File: src/rtl/fir_seq_pkg.sv
// Shared types and defaults for the fir_sequencer slice.
package fir_seq_pkg;

  localparam int unsigned TAPS_DEF     = 16;
  localparam int unsigned DW_DEF       = 16;
  localparam int unsigned FIRE_LEN_DEF = 6;
  localparam int unsigned TIMEOUT_DEF  = 32;

  typedef enum logic [2:0] {
    IDLE,
    WIND,
    READY,
    LOAD,
    FIRE,
    WAIT
  } state_t;

  // Width of a counter holding 0..n-1 (never less than one bit).
  function automatic int unsigned cnt_w(input int unsigned n);
    return (n < 2) ? 1 : $clog2(n);
  endfunction

endpackage

File: src/rtl/fir_hist_buf.sv
// TAPS-deep sample history: hist[0] newest, hist[TAPS-1] oldest.
// Synchronous clear wins over shift; read port is combinational.
module fir_hist_buf
  import fir_seq_pkg::*;
#(
  parameter int unsigned TAPS = TAPS_DEF,
  parameter int unsigned DW   = DW_DEF,
  parameter int unsigned IW   = cnt_w(TAPS)
) (
  input  logic          clk,
  input  logic          clear,
  input  logic          shift_en,
  input  logic [DW-1:0] din,
  input  logic [IW-1:0] rd_idx,
  output logic [DW-1:0] rd_data
);

  logic [DW-1:0] hist_q [TAPS];
  logic [DW-1:0] hist_d [TAPS];

  // Next history: clear, shift in a new sample, or hold.
  always_comb begin
    hist_d = hist_q;
    if (clear) begin
      for (int unsigned i = 0; i < TAPS; i++) hist_d[i] = '0;
    end else if (shift_en) begin
      hist_d[0] = din;
      for (int unsigned i = 1; i < TAPS; i++) hist_d[i] = hist_q[i-1];
    end
  end

  // History storage.
  always_ff @(posedge clk) begin
    hist_q <= hist_d;
  end

  assign rd_data = hist_q[rd_idx];

endmodule

File: src/rtl/fir_sequencer.sv
// Upstream driver for the fir stage: winds coefficients, keeps the sample
// history, replays it per sample, fires the filter and captures its result.
// Optional macro FIR_SEQ_TIMEOUT_EN adds a WAIT watchdog driving err.
module fir_sequencer
  import fir_seq_pkg::*;
#(
  parameter int unsigned TAPS     = TAPS_DEF,
  parameter int unsigned DW       = DW_DEF,
  parameter int unsigned FIRE_LEN = FIRE_LEN_DEF,
  parameter int unsigned TIMEOUT  = TIMEOUT_DEF
) (
  input  logic          clk,
  input  logic          rst,
  input  logic          cfg_start,
  input  logic          coef_valid,
  input  logic [DW-1:0] coef_data,
  output logic          coef_ready,
  input  logic          smp_valid,
  input  logic [DW-1:0] smp_data,
  output logic          smp_ready,
  output logic          fir_wind,
  output logic          fir_load,
  output logic          fir_in_valid,
  output logic [DW-1:0] fir_data,
  input  logic          fir_out_valid,
  input  logic [DW-1:0] fir_out,
  output logic          res_valid,
  output logic [DW-1:0] res_data,
  output logic          err
);

  localparam int unsigned CW = cnt_w(TAPS);
  localparam int unsigned FW = cnt_w(FIRE_LEN);

  if (TAPS < 2 || FIRE_LEN < 1 || TIMEOUT < 1) begin : g_cfg_check
    $error("fir_sequencer: TAPS must be >= 2, FIRE_LEN and TIMEOUT >= 1");
  end

  state_t        state_q, state_d;
  logic [CW-1:0] ccnt_q, ccnt_d;
  logic [CW-1:0] lcnt_q, lcnt_d;
  logic [FW-1:0] fcnt_q, fcnt_d;
  logic          coef_loaded_q, coef_loaded_d;
  logic          coef_ready_q, coef_ready_d;
  logic          smp_ready_q, smp_ready_d;
  logic          fir_wind_q, fir_wind_d;
  logic          fir_load_q, fir_load_d;
  logic          fir_in_valid_q, fir_in_valid_d;
  logic [DW-1:0] fir_data_q, fir_data_d;
  logic          res_valid_q, res_valid_d;
  logic [DW-1:0] res_data_q, res_data_d;

`ifdef FIR_SEQ_TIMEOUT_EN
  localparam int unsigned TW = cnt_w(TIMEOUT);
  logic [TW-1:0] wcnt_q, wcnt_d;
  logic          err_q, err_d;
`endif

  logic          shift_en;
  logic [CW-1:0] rd_idx;
  logic [DW-1:0] rd_data;

  fir_hist_buf #(
    .TAPS (TAPS),
    .DW   (DW),
    .IW   (CW)
  ) u_hist (
    .clk      (clk),
    .clear    (!rst),
    .shift_en (shift_en),
    .din      (smp_data),
    .rd_idx   (rd_idx),
    .rd_data  (rd_data)
  );

  // Next state, counters and registered outputs.
  // Replay reads one entry ahead: the accept cycle reads hist[TAPS-2], which
  // becomes hist[TAPS-1] after the shift, so fir_data lines up with fir_load.
  always_comb begin
    state_d        = state_q;
    ccnt_d         = ccnt_q;
    lcnt_d         = lcnt_q;
    fcnt_d         = fcnt_q;
    coef_loaded_d  = coef_loaded_q;
    fir_wind_d     = 1'b0;
    fir_load_d     = 1'b0;
    fir_in_valid_d = 1'b0;
    fir_data_d     = '0;
    res_valid_d    = 1'b0;
    res_data_d     = res_data_q;
    shift_en       = 1'b0;
    rd_idx         = (state_q == LOAD) ? CW'(TAPS - 1) - lcnt_q : CW'(TAPS - 2);
`ifdef FIR_SEQ_TIMEOUT_EN
    wcnt_d         = '0;
    err_d          = 1'b0;
`endif

    unique case (state_q)
      IDLE: begin
        if (cfg_start) begin
          state_d       = WIND;
          coef_loaded_d = 1'b0;
        end
      end
      WIND: begin
        if (coef_valid && coef_ready_q) begin
          fir_wind_d = 1'b1;
          fir_data_d = coef_data;
          if (ccnt_q == CW'(TAPS - 1)) begin
            ccnt_d        = '0;
            coef_loaded_d = 1'b1;
            state_d       = READY;
          end else begin
            ccnt_d = ccnt_q + 1'b1;
          end
        end
      end
      READY: begin
        // A reconfiguration request wins; a coincident sample is not taken.
        if (cfg_start) begin
          state_d       = WIND;
          coef_loaded_d = 1'b0;
        end else if (smp_valid && smp_ready_q) begin
          shift_en   = 1'b1;
          fir_load_d = 1'b1;
          fir_data_d = rd_data;
          lcnt_d     = CW'(1);
          state_d    = LOAD;
        end
      end
      LOAD: begin
        fir_load_d = 1'b1;
        fir_data_d = rd_data;
        if (lcnt_q == CW'(TAPS - 1)) begin
          lcnt_d  = '0;
          state_d = FIRE;
        end else begin
          lcnt_d = lcnt_q + 1'b1;
        end
      end
      FIRE: begin
        fir_in_valid_d = 1'b1;
        if (fcnt_q == FW'(FIRE_LEN - 1)) begin
          fcnt_d  = '0;
          state_d = WAIT;
        end else begin
          fcnt_d = fcnt_q + 1'b1;
        end
      end
      WAIT: begin
        if (fir_out_valid) begin
          res_data_d  = fir_out;
          res_valid_d = 1'b1;
          state_d     = READY;
        end
`ifdef FIR_SEQ_TIMEOUT_EN
        else if (wcnt_q == TW'(TIMEOUT - 1)) begin
          err_d   = 1'b1;
          state_d = READY;
        end else begin
          wcnt_d = wcnt_q + 1'b1;
        end
`endif
      end
      default: state_d = IDLE;
    endcase

    coef_ready_d = (state_d == WIND);
    smp_ready_d  = (state_d == READY) && coef_loaded_d;
  end

  // State and output registers, synchronous active-low reset.
  always_ff @(posedge clk) begin
    if (!rst) begin
      state_q        <= IDLE;
      ccnt_q         <= '0;
      lcnt_q         <= '0;
      fcnt_q         <= '0;
      coef_loaded_q  <= 1'b0;
      coef_ready_q   <= 1'b0;
      smp_ready_q    <= 1'b0;
      fir_wind_q     <= 1'b0;
      fir_load_q     <= 1'b0;
      fir_in_valid_q <= 1'b0;
      fir_data_q     <= '0;
      res_valid_q    <= 1'b0;
      res_data_q     <= '0;
`ifdef FIR_SEQ_TIMEOUT_EN
      wcnt_q         <= '0;
      err_q          <= 1'b0;
`endif
    end else begin
      state_q        <= state_d;
      ccnt_q         <= ccnt_d;
      lcnt_q         <= lcnt_d;
      fcnt_q         <= fcnt_d;
      coef_loaded_q  <= coef_loaded_d;
      coef_ready_q   <= coef_ready_d;
      smp_ready_q    <= smp_ready_d;
      fir_wind_q     <= fir_wind_d;
      fir_load_q     <= fir_load_d;
      fir_in_valid_q <= fir_in_valid_d;
      fir_data_q     <= fir_data_d;
      res_valid_q    <= res_valid_d;
      res_data_q     <= res_data_d;
`ifdef FIR_SEQ_TIMEOUT_EN
      wcnt_q         <= wcnt_d;
      err_q          <= err_d;
`endif
    end
  end

  assign coef_ready   = coef_ready_q;
  assign smp_ready    = smp_ready_q;
  assign fir_wind     = fir_wind_q;
  assign fir_load     = fir_load_q;
  assign fir_in_valid = fir_in_valid_q;
  assign fir_data     = fir_data_q;
  assign res_valid    = res_valid_q;
  assign res_data     = res_data_q;
`ifdef FIR_SEQ_TIMEOUT_EN
  assign err          = err_q;
`else
  assign err          = 1'b0;
`endif

endmodule

File: config.mk
export PLATFORM = ihp-sg13g2
export DESIGN_NAME = fir_sequencer
export DESIGN_NICKNAME = d
export VERILOG_FILES = /design/src/rtl/fir_seq_pkg.sv /design/src/rtl/fir_hist_buf.sv /design/src/rtl/fir_sequencer.sv
export SDC_FILE = /design/constraint.sdc
export NUM_CORES = 1
export LEC_CHECK = 0
export BUFFER_PORTS_ARGS = -buffer_cell sg13g2_buf_2
export CAP_MARGIN = 20
export CORE_ASPECT_RATIO = 0.5
export CORE_MARGIN = 35
export CORE_UTILIZATION = 30
export CTS_CLUSTER_SIZE = 5
export DETAILED_ROUTE_END_ITERATION = 7
export SETUP_SLACK_MARGIN = 0.5
export SLEW_MARGIN = 20
export SYNTH_ARGS = -nofsm -noshare
export SYNTH_HDL_FRONTEND = slang
export SYNTH_SLANG_ARGS = --single-unit
File: constraint.sdc
create_clock -name clk -period 1.1 [get_ports clk]
set_input_delay 0.275 -clock clk [delete_from_list [all_inputs] [get_ports clk]]
set_output_delay 0.275 -clock clk [all_outputs]
set_load 0.005 [all_outputs]
==> flow_summary.yaml, run 1 <==
yosys:
  yosys_warnings: 1
  syn_area_um2: 28720
  ys.flop_type: "dfrbpq_1"
  ys_seq_elements: 309
  synth_cell_types: 35
  synth_seq_area_share_pct: 52.71
  synth_cells: 1744
  syn_area_per_cell_um2: 16.47
clock_network:
  clkSlewWorstSetupHoldPaths_ns: 0.02
  cts_root_buf: "buf_16"
  cts_max_level: 4
  cts_tree: "done"
  clock_path_buffers: 3
  numCtsBuffers: 79
  cts-hold-fix-buffers: 0
  clkSinkCount: 309
  clkLatencyLatePin_ns: 0.31
min_path:
  min_path_cells: 3
  hold_class: "input port to register"
outcome:
  outcome: "complete, but fails checks"
  violations: "max-fanout violations, negative setup slack"
power:
  combPwrFrac_pct: 1.7
  vdd.ir_drop.worst_mv: 24.76
  p_seq_share_pct: 49.6
  p_leak_nw: 3615
  p_sw_share_pct: 15.16
  p_clk_share_pct: 48.7
  powerDensity_nw_per_um2: 717.1
  internal_power_w: 0.02608
  p_total_w: 0.03074
  switchingPower_w: 0.004660
grt:
  grt_remaining_overflow: 0
  grt_first_pass_wirelength_um: 101300
  grt_max_degree: 17
  antenna_found_initial: 0
  grt_usage_pct: 5.758
  grt_pass1_vias: 14518
layout:
  diodes: 0
  drive_above_1_share_pct: 29.08
  fill_cells: 5307
  fin_cells: 2459
  final_nets: 2512
  final_common_cell: "tiehi"
  syn2layout_area_growth_pct: 49.26
  layout_common_cells: "tiehi (309), dfrbpq_1 (298), a21oi_1 (264)"
sta:
  maxSlewHeadroom_pct: 88.70
  finalCritPeriodShare_pct: 129.3
  fanout_violations: 1
  rsz0062_at_grt: "yes"
  setup_viol: 306
  slew_viol_final: 0
  min_period_ns: 1.422
  worstMarginPinSlew_ns: 0.2833
  skew_ns: 0.009895
  fmax_mhz: 703.0
  worst_slack_ns: -0.3224
  hold_violations: 0
routing:
  routed_via_density: 5.553
  post-route-drc-count: 0
  totalWireLength_um: 67330
  drt_pass1_iterations: 4
  antenna_left: 0
  dr_total_vias: 13654
  wire_per_inst_um: 27.38
  dr.first_iter.drc_count: 540
worst_setup_path:
  path_max_fanout: 6
  endpoint_kind: "register"
  required_ns: 1.29
  crit_type: "register to register"
  worstSetupStartpointType: "register"
  crit_arrival_ns: 1.61
  worstRegToRegCells: 11
placement:
  dp.cells: 2326
  portBuffers: 91
  dp.final_hpwl_um: 49100
  routabilityCongestion: 0.4667
floorplanning:
  fp.dieW_um: 507.6
  rows: 57
  die-area_um2: 146600
  taps: 0
  coreArea_um2: 94220
  die_h_um: 288.8
  start_util_pct: 30.48
  io-pin-count: 93
job:
  maxCapViolCount: 0
-- synthesized netlist by cell type (2+ instances only) --
| cell type | n | area, um2 |
|---|---|---|
| o21ai_1 | 71 | 644.1 |
| a22oi_1 | 31 | 336.3 |
| nor2_2 | 3 | 32.66 |
| mux2_1 | 81 | 1470 |
| a221oi_1 | 4 | 58.06 |
| nand3b_1 | 2 | 25.40 |
| nand2b_1 | 260 | 2359 |
| nand2_1 | 280 | 2032 |
| and2_1 | 55 | 499.0 |
| buf_4 | 11 | 159.7 |
| nand4_1 | 3 | 32.66 |
| xnor2_1 | 5 | 72.58 |
| inv_1 | 9 | 48.99 |
| and3_1 | 2 | 25.40 |
| or3_1 | 15 | 190.5 |
| a21o_1 | 32 | 406.4 |
| buf_1 | 61 | 442.7 |
| dfrbpq_1 | 309 | 15140 |
| nor3_1 | 6 | 54.43 |
| a21oi_1 | 373 | 3384 |
| nor2_1 | 17 | 123.4 |
| or2_1 | 4 | 36.29 |
| nand3_1 | 5 | 45.36 |
| buf_8 | 8 | 188.7 |
| nor2b_1 | 16 | 145.2 |
| buf_2 | 72 | 653.2 |
-- metrics by stage --
step / TNS, ns / setup WS, ns / hold WS (ns) / instance area, um2 / utilization, %
final: -62.57 / -0.3224 / 0.1309 / 42870 / 45.50
after detailed placement: -120.74 / -0.8640 / 0.2886 / 35210 / 37.37
after global routing: -78.26 / -0.3728 / 0.07085 / 42870 / 45.50
after floorplan: -12.46 / -0.07680 / 0.2770 / 32970 / -
after global placement: -48.06 / -0.2630 / 0.2880 / 35140 / 37.30
after CTS: -56.17 / -0.2968 / 0.07387 / 41640 / 44.19
-- registers in the layout (all words and copies together), names as in the netlist --
signal and flops:
u_hist.hist_q 256, fir_data 16, res_data 16, ccnt_q 4, lcnt_q 4, fcnt_q 3
state_q 3, coef_loaded_q 1, coef_ready 1, fir_in_valid 1, fir_load 1, fir_wind 1
res_valid 1, smp_ready 1
-- final timing paths --
kind	start	end	slack [ns]
worst min register to register	u_hist.hist_q[87]$_SDFFE_PN0P_	u_hist.hist_q[71]$_SDFFE_PN0P_	0.30
worst max register to register	state_q[1]$_SDFF_PN0_	fir_data[10]$_SDFF_PN0_	-0.32
worst max-delay path	state_q[1]$_SDFF_PN0_	fir_data[10]$_SDFF_PN0_	-0.32
worst min-delay path	fir_out[8]	res_data[8]$_SDFFE_PN0P_	0.13
-- critical path: stages, from the launching register on --
cell	delay, ns
dfrbpq_2	0.19
buf_2	0.08
buf_8	0.07
nand3_1	0.11
nor4_2	0.16
buf_8	0.14
buf_16	0.08
a21oi_2	0.06
buf_8	0.12
buf_1	0.08
or3_1	0.15
a21oi_1	0.07
-- per-layer routing --
metal   wire, um  GRT usage [%]  vias up
Metal2     35060          13.34     6133
Metal5         0              0        -
Metal4      1946         0.1479        0
Metal1         -              -     7288
Metal3     30320          9.857      233
-- power groups by stage --
stage / Sequential, W / Combinational, W / Clock (W)
2_1_floorplan: 0.0154 / 0.000244 / 0
3_5_place_dp: 0.0154 / 0.000465 / 0
4_1_cts: 0.0153 / 0.000485 / 0.0151
5_1_grt: 0.0153 / 0.000576 / 0.0156
3_3_place_gp: 0.0154 / 0.000459 / 0
6_report: 0.0153 / 0.000520 / 0.0150
-- logic make-up after synthesis --
kind of cell | Yosys count | share of synthesized area, %
muxes | 81 | 5.117
and+or+nand+nor | 674 | 19.81
DFF | 309 | 52.71
xor gates and xnor gates | 5 | 0.2527
other | 2 | 0.05054
AOI/OAI and AO/OA | 512 | 16.86
buffers and inverters | 161 | 5.200
-- area by class of cell --
class                   instances  area (um2)  area share (%)
inverters                       9       50.80          0.1185
repair buffers                477        8439           19.69
tie cells                     310        2250           5.248
flip-flops and latches        309       15160           35.36
clock buffers                  81        3674           8.571
multi-input cells            1272       13290           31.00
clock inverters                 1       5.443         0.01270
-- repair_timing --
action,4_1_cts,5_1_grt
resized for setup,265,159
pin swaps,126,50
setup endpoints to repair,347,347
setup buffers,42,9
hold endpoints to repair,0,0
(Power assumes the default switching activity.)
==> run 2: changes to the inputs <==
--- a/config.mk
+++ b/config.mk
@@ -5,6 +5,7 @@
 export SDC_FILE = /design/constraint.sdc
 export NUM_CORES = 1
 export LEC_CHECK = 0
+export ABC_AREA = 1
 export BUFFER_PORTS_ARGS = -buffer_cell sg13g2_buf_2
 export CAP_MARGIN = 20
 export CORE_ASPECT_RATIO = 0.5
==> run 2 against run 1 <==
Compared with the run above: wire length increased by 0.89%; the flow still finishes with violations (max-fanout violations, negative setup slack); first-iteration DRC count increased by 29%; final area decreased by 2.6%; area after synthesis decreased by 1.1%; critical path depth increased by 3; via count increased by 8.4%; global-route usage about the same; combinational power increased by 8.3%.
==> flow_summary.yaml, run 2 <==
floorplanning:
  rows: 56
  coreArea_um2: 92060
  start_util_pct: 30.84
  die-area_um2: 145200
  die_h_um: 287.5
  fp.dieW_um: 505.1
  io-pin-count: 93
  taps: 0
routing:
  post-route-drc-count: 0
  totalWireLength_um: 67930
  antenna_left: 0
  dr_total_vias: 14804
  wire_per_inst_um: 25.35
  routed_via_density: 5.524
  drt_pass1_iterations: 5
  dr.first_iter.drc_count: 695
sta:
  worstMarginPinSlew_ns: 0.2338
  skew_ns: 0.006738
  min_period_ns: 1.434
  slew_viol_final: 0
  setup_viol: 287
  hold_violations: 0
  finalCritPeriodShare_pct: 130.3
  fanout_violations: 1
  maxSlewHeadroom_pct: 90.67
  worst_slack_ns: -0.3338
  rsz0062_at_grt: "yes"
  fmax_mhz: 697.4
  setup_tns_ns: -45.36
worst_setup_path:
  rr_startpoint: "state_q[2]$_SDFF_PN0_"
  crit_chain: "inv_4 > nand3_1 > buf_8 > nor2_2 > buf_8 > buf_16 > buf_8 > nand2b_1 > a21oi_2 > nand2_2 > nand3_1 > nand2_1 > nor2b_1 > nor2b_1"
  cp_slowest_stage_delay_ns: 0.19
  path_max_fanout: 7
  critPathSlowestCell: "dfrbpq_2"
  worstSetupStartpointType: "register"
  worstRegToRegCells: 14
  cp_common_cell: "buf_8"
  reg2reg_to: "fir_data[9]$_SDFF_PN0_"
  crit_arrival_ns: 1.62
  required_ns: 1.29
  endpoint_kind: "register"
  crit_type: "register to register"
  ff2ff_setup_slack_ns: -0.33
layout:
  drive_above_1_share_pct: 20.49
  largest_reg_flops: 256
  layout_common_cells: "a21oi_1 (327), tiehi (309), dfrbpq_1 (305)"
  syn2layout_area_growth_pct: 47.01
  final_common_cell: "a21oi_1"
  top_register: "u_hist.hist_q"
  fill_cells: 5262
  final_nets: 2730
  diodes: 0
placement:
  portBuffers: 91
  dp.final_hpwl_um: 50970
  routabilityCongestion: 0.4670
clock_network:
  cts_max_level: 4
  clkLatencyLatePin_ns: 0.31
  clkSlewWorstSetupHoldPaths_ns: 0.02
  numCtsBuffers: 79
  cts-hold-fix-buffers: 0
  clkSinkCount: 309
  cts_tree: "done"
  cts_root_buf: "buf_16"
  clock_path_buffers: 3
power:
  combPwrFrac_pct: 1.8
  powerDensity_nw_per_um2: 735.9
  p_sw_share_pct: 14.83
  internal_power_w: 0.02616
  p_total_w: 0.03071
  switchingPower_w: 0.004555
  p_seq_share_pct: 49.7
  p_clk_share_pct: 48.5
  vdd.ir_drop.worst_mv: 18.83
  p_leak_nw: 3533
yosys:
  synth_cell_types: 27
  synth_top_cell_area_share_pct: 53.32
  yosys_warnings: 1
  synth_common_cells: "a21oi_1 (343), dfrbpq_1 (309), o21ai_1 (275), nand2_1 (272), inv_1 (215)"
  yosysMostFrequentCell: "a21oi_1"
  yosys.area.top_type: "dfrbpq_1"
  synth.area.top_cells: "dfrbpq_1 (53%), a21oi_1 (11%), o21ai_1 (8.8%)"
  ys.flop_type: "dfrbpq_1"
  ys_seq_elements: 309
  synth_cells: 1920
  syn_area_per_cell_um2: 14.79
  syn_area_um2: 28390
  synth_seq_area_share_pct: 53.32
grt:
  grt_remaining_overflow: 0
  grt_usage_pct: 5.747
  grt_first_pass_wirelength_um: 100200
  grt_max_degree: 17
  grt_pass1_vias: 14877
  antenna_found_initial: 0
min_path:
  hold_class: "input port to register"
  hp-start: "smp_data[6]"
  hold_end: "u_hist.hist_q[246]$_SDFFE_PN0P_"
  min_path_cells: 3
outcome:
  outcome: "complete, but fails checks"
  violations: "max-fanout violations, negative setup slack"
job:
  maxCapViolCount: 0
run 2: cell types whose count changed after synthesis, moves of 25 or more:
cell      before  now
o21ai_1       71  275
inv_1          9  215
a21o_1        32    0
nand2b_1     260   27
and2_1        55    2
mux2_1        81    0
a22oi_1       31    1
nor2_1        17   98
a21oi_1      373  343
buf_1         61   86
nor3_1         6   61
nand3_1        5  103
run 2: worst max-delay path: cells and delay by family, from the launching register on:
kind	cells	cell delay [ns]
compound gates	1	0.07
buf+inv	5	0.42
flops	1	0.19
simple gates	8	0.63
run 2: repair_timing:
action,in CTS,in global routing
setup endpoints to repair,347,347
pin swaps,34,72
setup buffers,11,41
cloned,0,0
resized for setup,121,207
run 2: kinds of logic (layout without fill, tap and decap cells):
kind of cell	Yosys count	after routing	share of synthesized area, %
buffers and inverters	379	831	9.420
AND/OR/NAND/NOR	610	610	17.38
AO/OA/AOI/OAI	620	620	19.84
flip-flops	309	309	53.32
other	2	310	0.05112
run 2: area by class of cell:
class | instances | area [um2] | share of cell area, %
clock buffers | 84 | 3696 | 8.855
multi-input cells | 1230 | 10830 | 25.94
tie cells | 310 | 2250 | 5.390
clock inverters | 1 | 5.443 | 0.01304
inverters | 221 | 1252 | 2.999
flip-flops and latches | 309 | 15140 | 36.28
repair buffers | 525 | 8564 | 20.52
run 2: metrics by stage:
| stage | hold slack, ns | std cells | worst slack, ns | instance area (um2) | util [%] |
|---|---|---|---|---|---|
| floorplan | 0.2735 | 2228 | -0.06540 | 31220 | - |
| global placement | 0.2748 | 2540 | -0.5142 | 34620 | 37.61 |
| detailed placement | 0.2791 | 2543 | -0.5250 | 34640 | 37.63 |
| CTS | 0.1305 | 2639 | -0.3021 | 39160 | 42.54 |
| global route | 0.1346 | 2680 | -0.4154 | 41740 | 45.34 |
| finish | 0.1693 | 2680 | -0.3338 | 41740 | 45.34 |
run 2: layer usage:
layer / track usage (%) / wire length, um
Metal2: 13.64 / 35430
Metal3: 9.740 / 30270
Metal4: 0 / 2083
Metal5: 0 / 138
run 2: worst max path at each step:
stage | start | to | slack (ns) | cells after the start
2_1_floorplan | state_q[1]$_SDFF_PN0_ | fir_data[0]$_SDFF_PN0_ | -0.07 | 13
3_3_place_gp | state_q[2]$_SDFF_PN0_ | fir_data[13]$_SDFF_PN0_ | -0.51 | 12
3_5_place_dp | state_q[2]$_SDFF_PN0_ | fir_data[13]$_SDFF_PN0_ | -0.53 | 12
4_1_cts | state_q[2]$_SDFF_PN0_ | fir_data[8]$_SDFF_PN0_ | -0.30 | 14
5_1_grt | state_q[2]$_SDFF_PN0_ | fir_data[5]$_SDFF_PN0_ | -0.42 | 14
6_report | state_q[2]$_SDFF_PN0_ | fir_data[9]$_SDFF_PN0_ | -0.33 | 14
run 2: power groups by stage:
stage / clock, W / combinational (W) / sequential, W
after global placement: 0 / 0.000528 / 0.0154
final: 0.0149 / 0.000563 / 0.0153
after floorplan: 0 / 0.000272 / 0.0154
after global routing: 0.0155 / 0.000625 / 0.0153
after CTS: 0.0150 / 0.000535 / 0.0153
after detailed placement: 0 / 0.000532 / 0.0154
==> run 3: changes to the inputs <==
--- a/config.mk
+++ b/config.mk
@@ -9,8 +9,9 @@
 export BUFFER_PORTS_ARGS = -buffer_cell sg13g2_buf_2
 export CAP_MARGIN = 20
 export CORE_ASPECT_RATIO = 0.5
-export CORE_MARGIN = 35
+export CORE_MARGIN = 20
 export CORE_UTILIZATION = 30
+export CTS_CLUSTER_DIAMETER = 100
 export CTS_CLUSTER_SIZE = 5
 export DETAILED_ROUTE_END_ITERATION = 7
 export SETUP_SLACK_MARGIN = 0.5
==> run 3 against run 2 <==
Compared with the run above: the run still ends with max-fanout violations, negative setup slack unresolved; non-clock buffer count shrank 30; fmax grew 1.9%; clock power is essentially flat; wire length shrank 4.8%; sequential power is essentially flat; total power is essentially flat; core utilization shrank 2.0 points; via count shrank 1.9%; setup slack gained 0.027 ns.
==> flow_summary.yaml, run 3 (synthesis results as in run 2) <==
grt:
  grt_max_degree: 17
  grt_first_pass_wirelength_um: 99190
  antenna_found_initial: 0
  grt_remaining_overflow: 0
  grt_pass1_vias: 14832
  grt_usage_pct: 6.781
layout:
  final_nets: 2700
  final_common_cell: "a21oi_1"
  diodes: 0
  largest_reg_flops: 256
  regArea_um2: 15140
  layout_common_cells: "a21oi_1 (328), tiehi (309), dfrbpq_1 (305)"
  syn2layout_area_growth_pct: 40.48
  top_register: "u_hist.hist_q"
  fill_cells: 5451
  fin_cells: 2650
  multiInputGateArea_um2: 10910
  drive_above_1_share_pct: 19.28
floorplanning:
  start_util_pct: 30.84
  io-pin-count: 93
  taps: 0
  die_h_um: 257.5
  die-area_um2: 122300
  fp.dieW_um: 475.1
  coreArea_um2: 92060
  rows: 56
placement:
  dp.final_hpwl_um: 49260
  routabilityCongestion: 0.4688
  dp.cells: 2529
  dp_slack_ns: -0.3835
  portBuffers: 91
power:
  p_leak_nw: 3573
  vdd.ir_drop.worst_mv: 16.30
  powerDensity_nw_per_um2: 769.4
outcome:
  violations: "max-fanout violations, negative setup slack"
  outcome: "complete, but fails checks"
routing:
  routed_via_density: 5.482
  dr_total_vias: 14526
  drt_pass1_iterations: 5
  post-route-drc-count: 0
  antenna_left: 0
  wire_per_inst_um: 24.39
  dr.first_iter.drc_count: 681
  totalWireLength_um: 64640
sta:
  skew_ns: 0.01585
  slew_viol_final: 0
  worst_slack_ns: -0.3065
  fanout_violations: 1
  maxSlewHeadroom_pct: 89.32
  min_period_ns: 1.407
  setup_tns_ns: -46.14
  fmax_mhz: 711.0
  rsz0062_at_grt: "yes"
  setup_viol: 288
  worstMarginPinSlew_ns: 0.2678
  finalCritPeriodShare_pct: 127.9
  hold_violations: 0
clock_network:
  numCtsBuffers: 79
  clkSinkCount: 309
  cts_root_buf: "buf_16"
  clkLatencyLatePin_ns: 0.32
  clock_path_buffers: 3
  cts_max_level: 4
  clkSlewWorstSetupHoldPaths_ns: 0.02
  cts_tree: "done"
job:
  maxCapViolCount: 0
worst_setup_path:
  worstSetupStartpointType: "register"
  path_max_fanout: 7
  crit_type: "register to register"
  required_ns: 1.29
  endpoint_kind: "register"
  ff2ff_setup_slack_ns: -0.31
  crit_arrival_ns: 1.60
min_path:
  hold_class: "input port to register"
==> run 3: metal layers <==
layer	vias to the layer above	global-route usage, %	routed length [um]
Metal2	6506	16.12	33770
Metal1	7734	-	-
Metal5	-	0	0
Metal4	0	0.05170	1516
Metal3	286	11.40	29350
==> run 3: power by group <==
group | internal (W) | switching, W
clock | 0.0107 | 0.00420
combinational | 0.000194 | 0.000342
sequential | 0.0153 | 0.00000449
==> run 3: what timing repair did <==
item / CTS / global route
setup endpoints to repair: 347 / 347
setup buffers: 29 / 7
pin swaps: 34 / 25
gates resized for setup: 109 / 46
hold buffers: 0 / 0
endpoints found under the hold margin: 0 / 0
==> run 3: path summary, 6_finish.rpt <==
kind | start | cells after the start | to
worst min register to register | res_data[5]$_SDFFE_PN0P_ | 2 | res_data[5]$_SDFFE_PN0P_
worst min-delay path | smp_data[10] | 3 | u_hist.hist_q[250]$_SDFFE_PN0P_
worst max-delay path | state_q[2]$_SDFF_PN0_ | 13 | fir_data[12]$_SDFF_PN0_
worst max register to register | state_q[2]$_SDFF_PN0_ | 13 | fir_data[12]$_SDFF_PN0_
==> run 3: stage by stage <==
stage	total power, W	utilization, %	area, um2	hold slack, ns
2_1_floorplan	0.01563	-	31220	0.2735
3_3_place_gp	0.01587	37.72	34730	0.2759
3_5_place_dp	0.01587	37.74	34740	0.2787
4_1_cts	0.03078	42.98	39560	0.1199
5_1_grt	0.03136	43.33	39880	0.09722
6_report	0.03069	43.33	39880	0.1624
==> run 3: cell type report <==
type,instances,area share (%)
Timing Repair Buffer,495,16.66
Tie cell,310,5.641
Sequential cell,309,37.97
Multi-Input combinational cell,1230,27.35
Clock inverter,1,0.01365
Inverter,221,3.093
Clock buffer,84,9.267
==> run 3: worst max-delay path: stages (launching register included) <==
cell	delay, ns
dfrbpq_2	0.19
inv_4	0.03
nand3_1	0.11
buf_8	0.12
buf_1	0.08
buf_2	0.09
nor2_2	0.10
buf_8	0.12
buf_8	0.08
nand3_1	0.15
buf_4	0.12
nand2_2	0.03
nor2b_2	0.03
nor2b_2	0.04
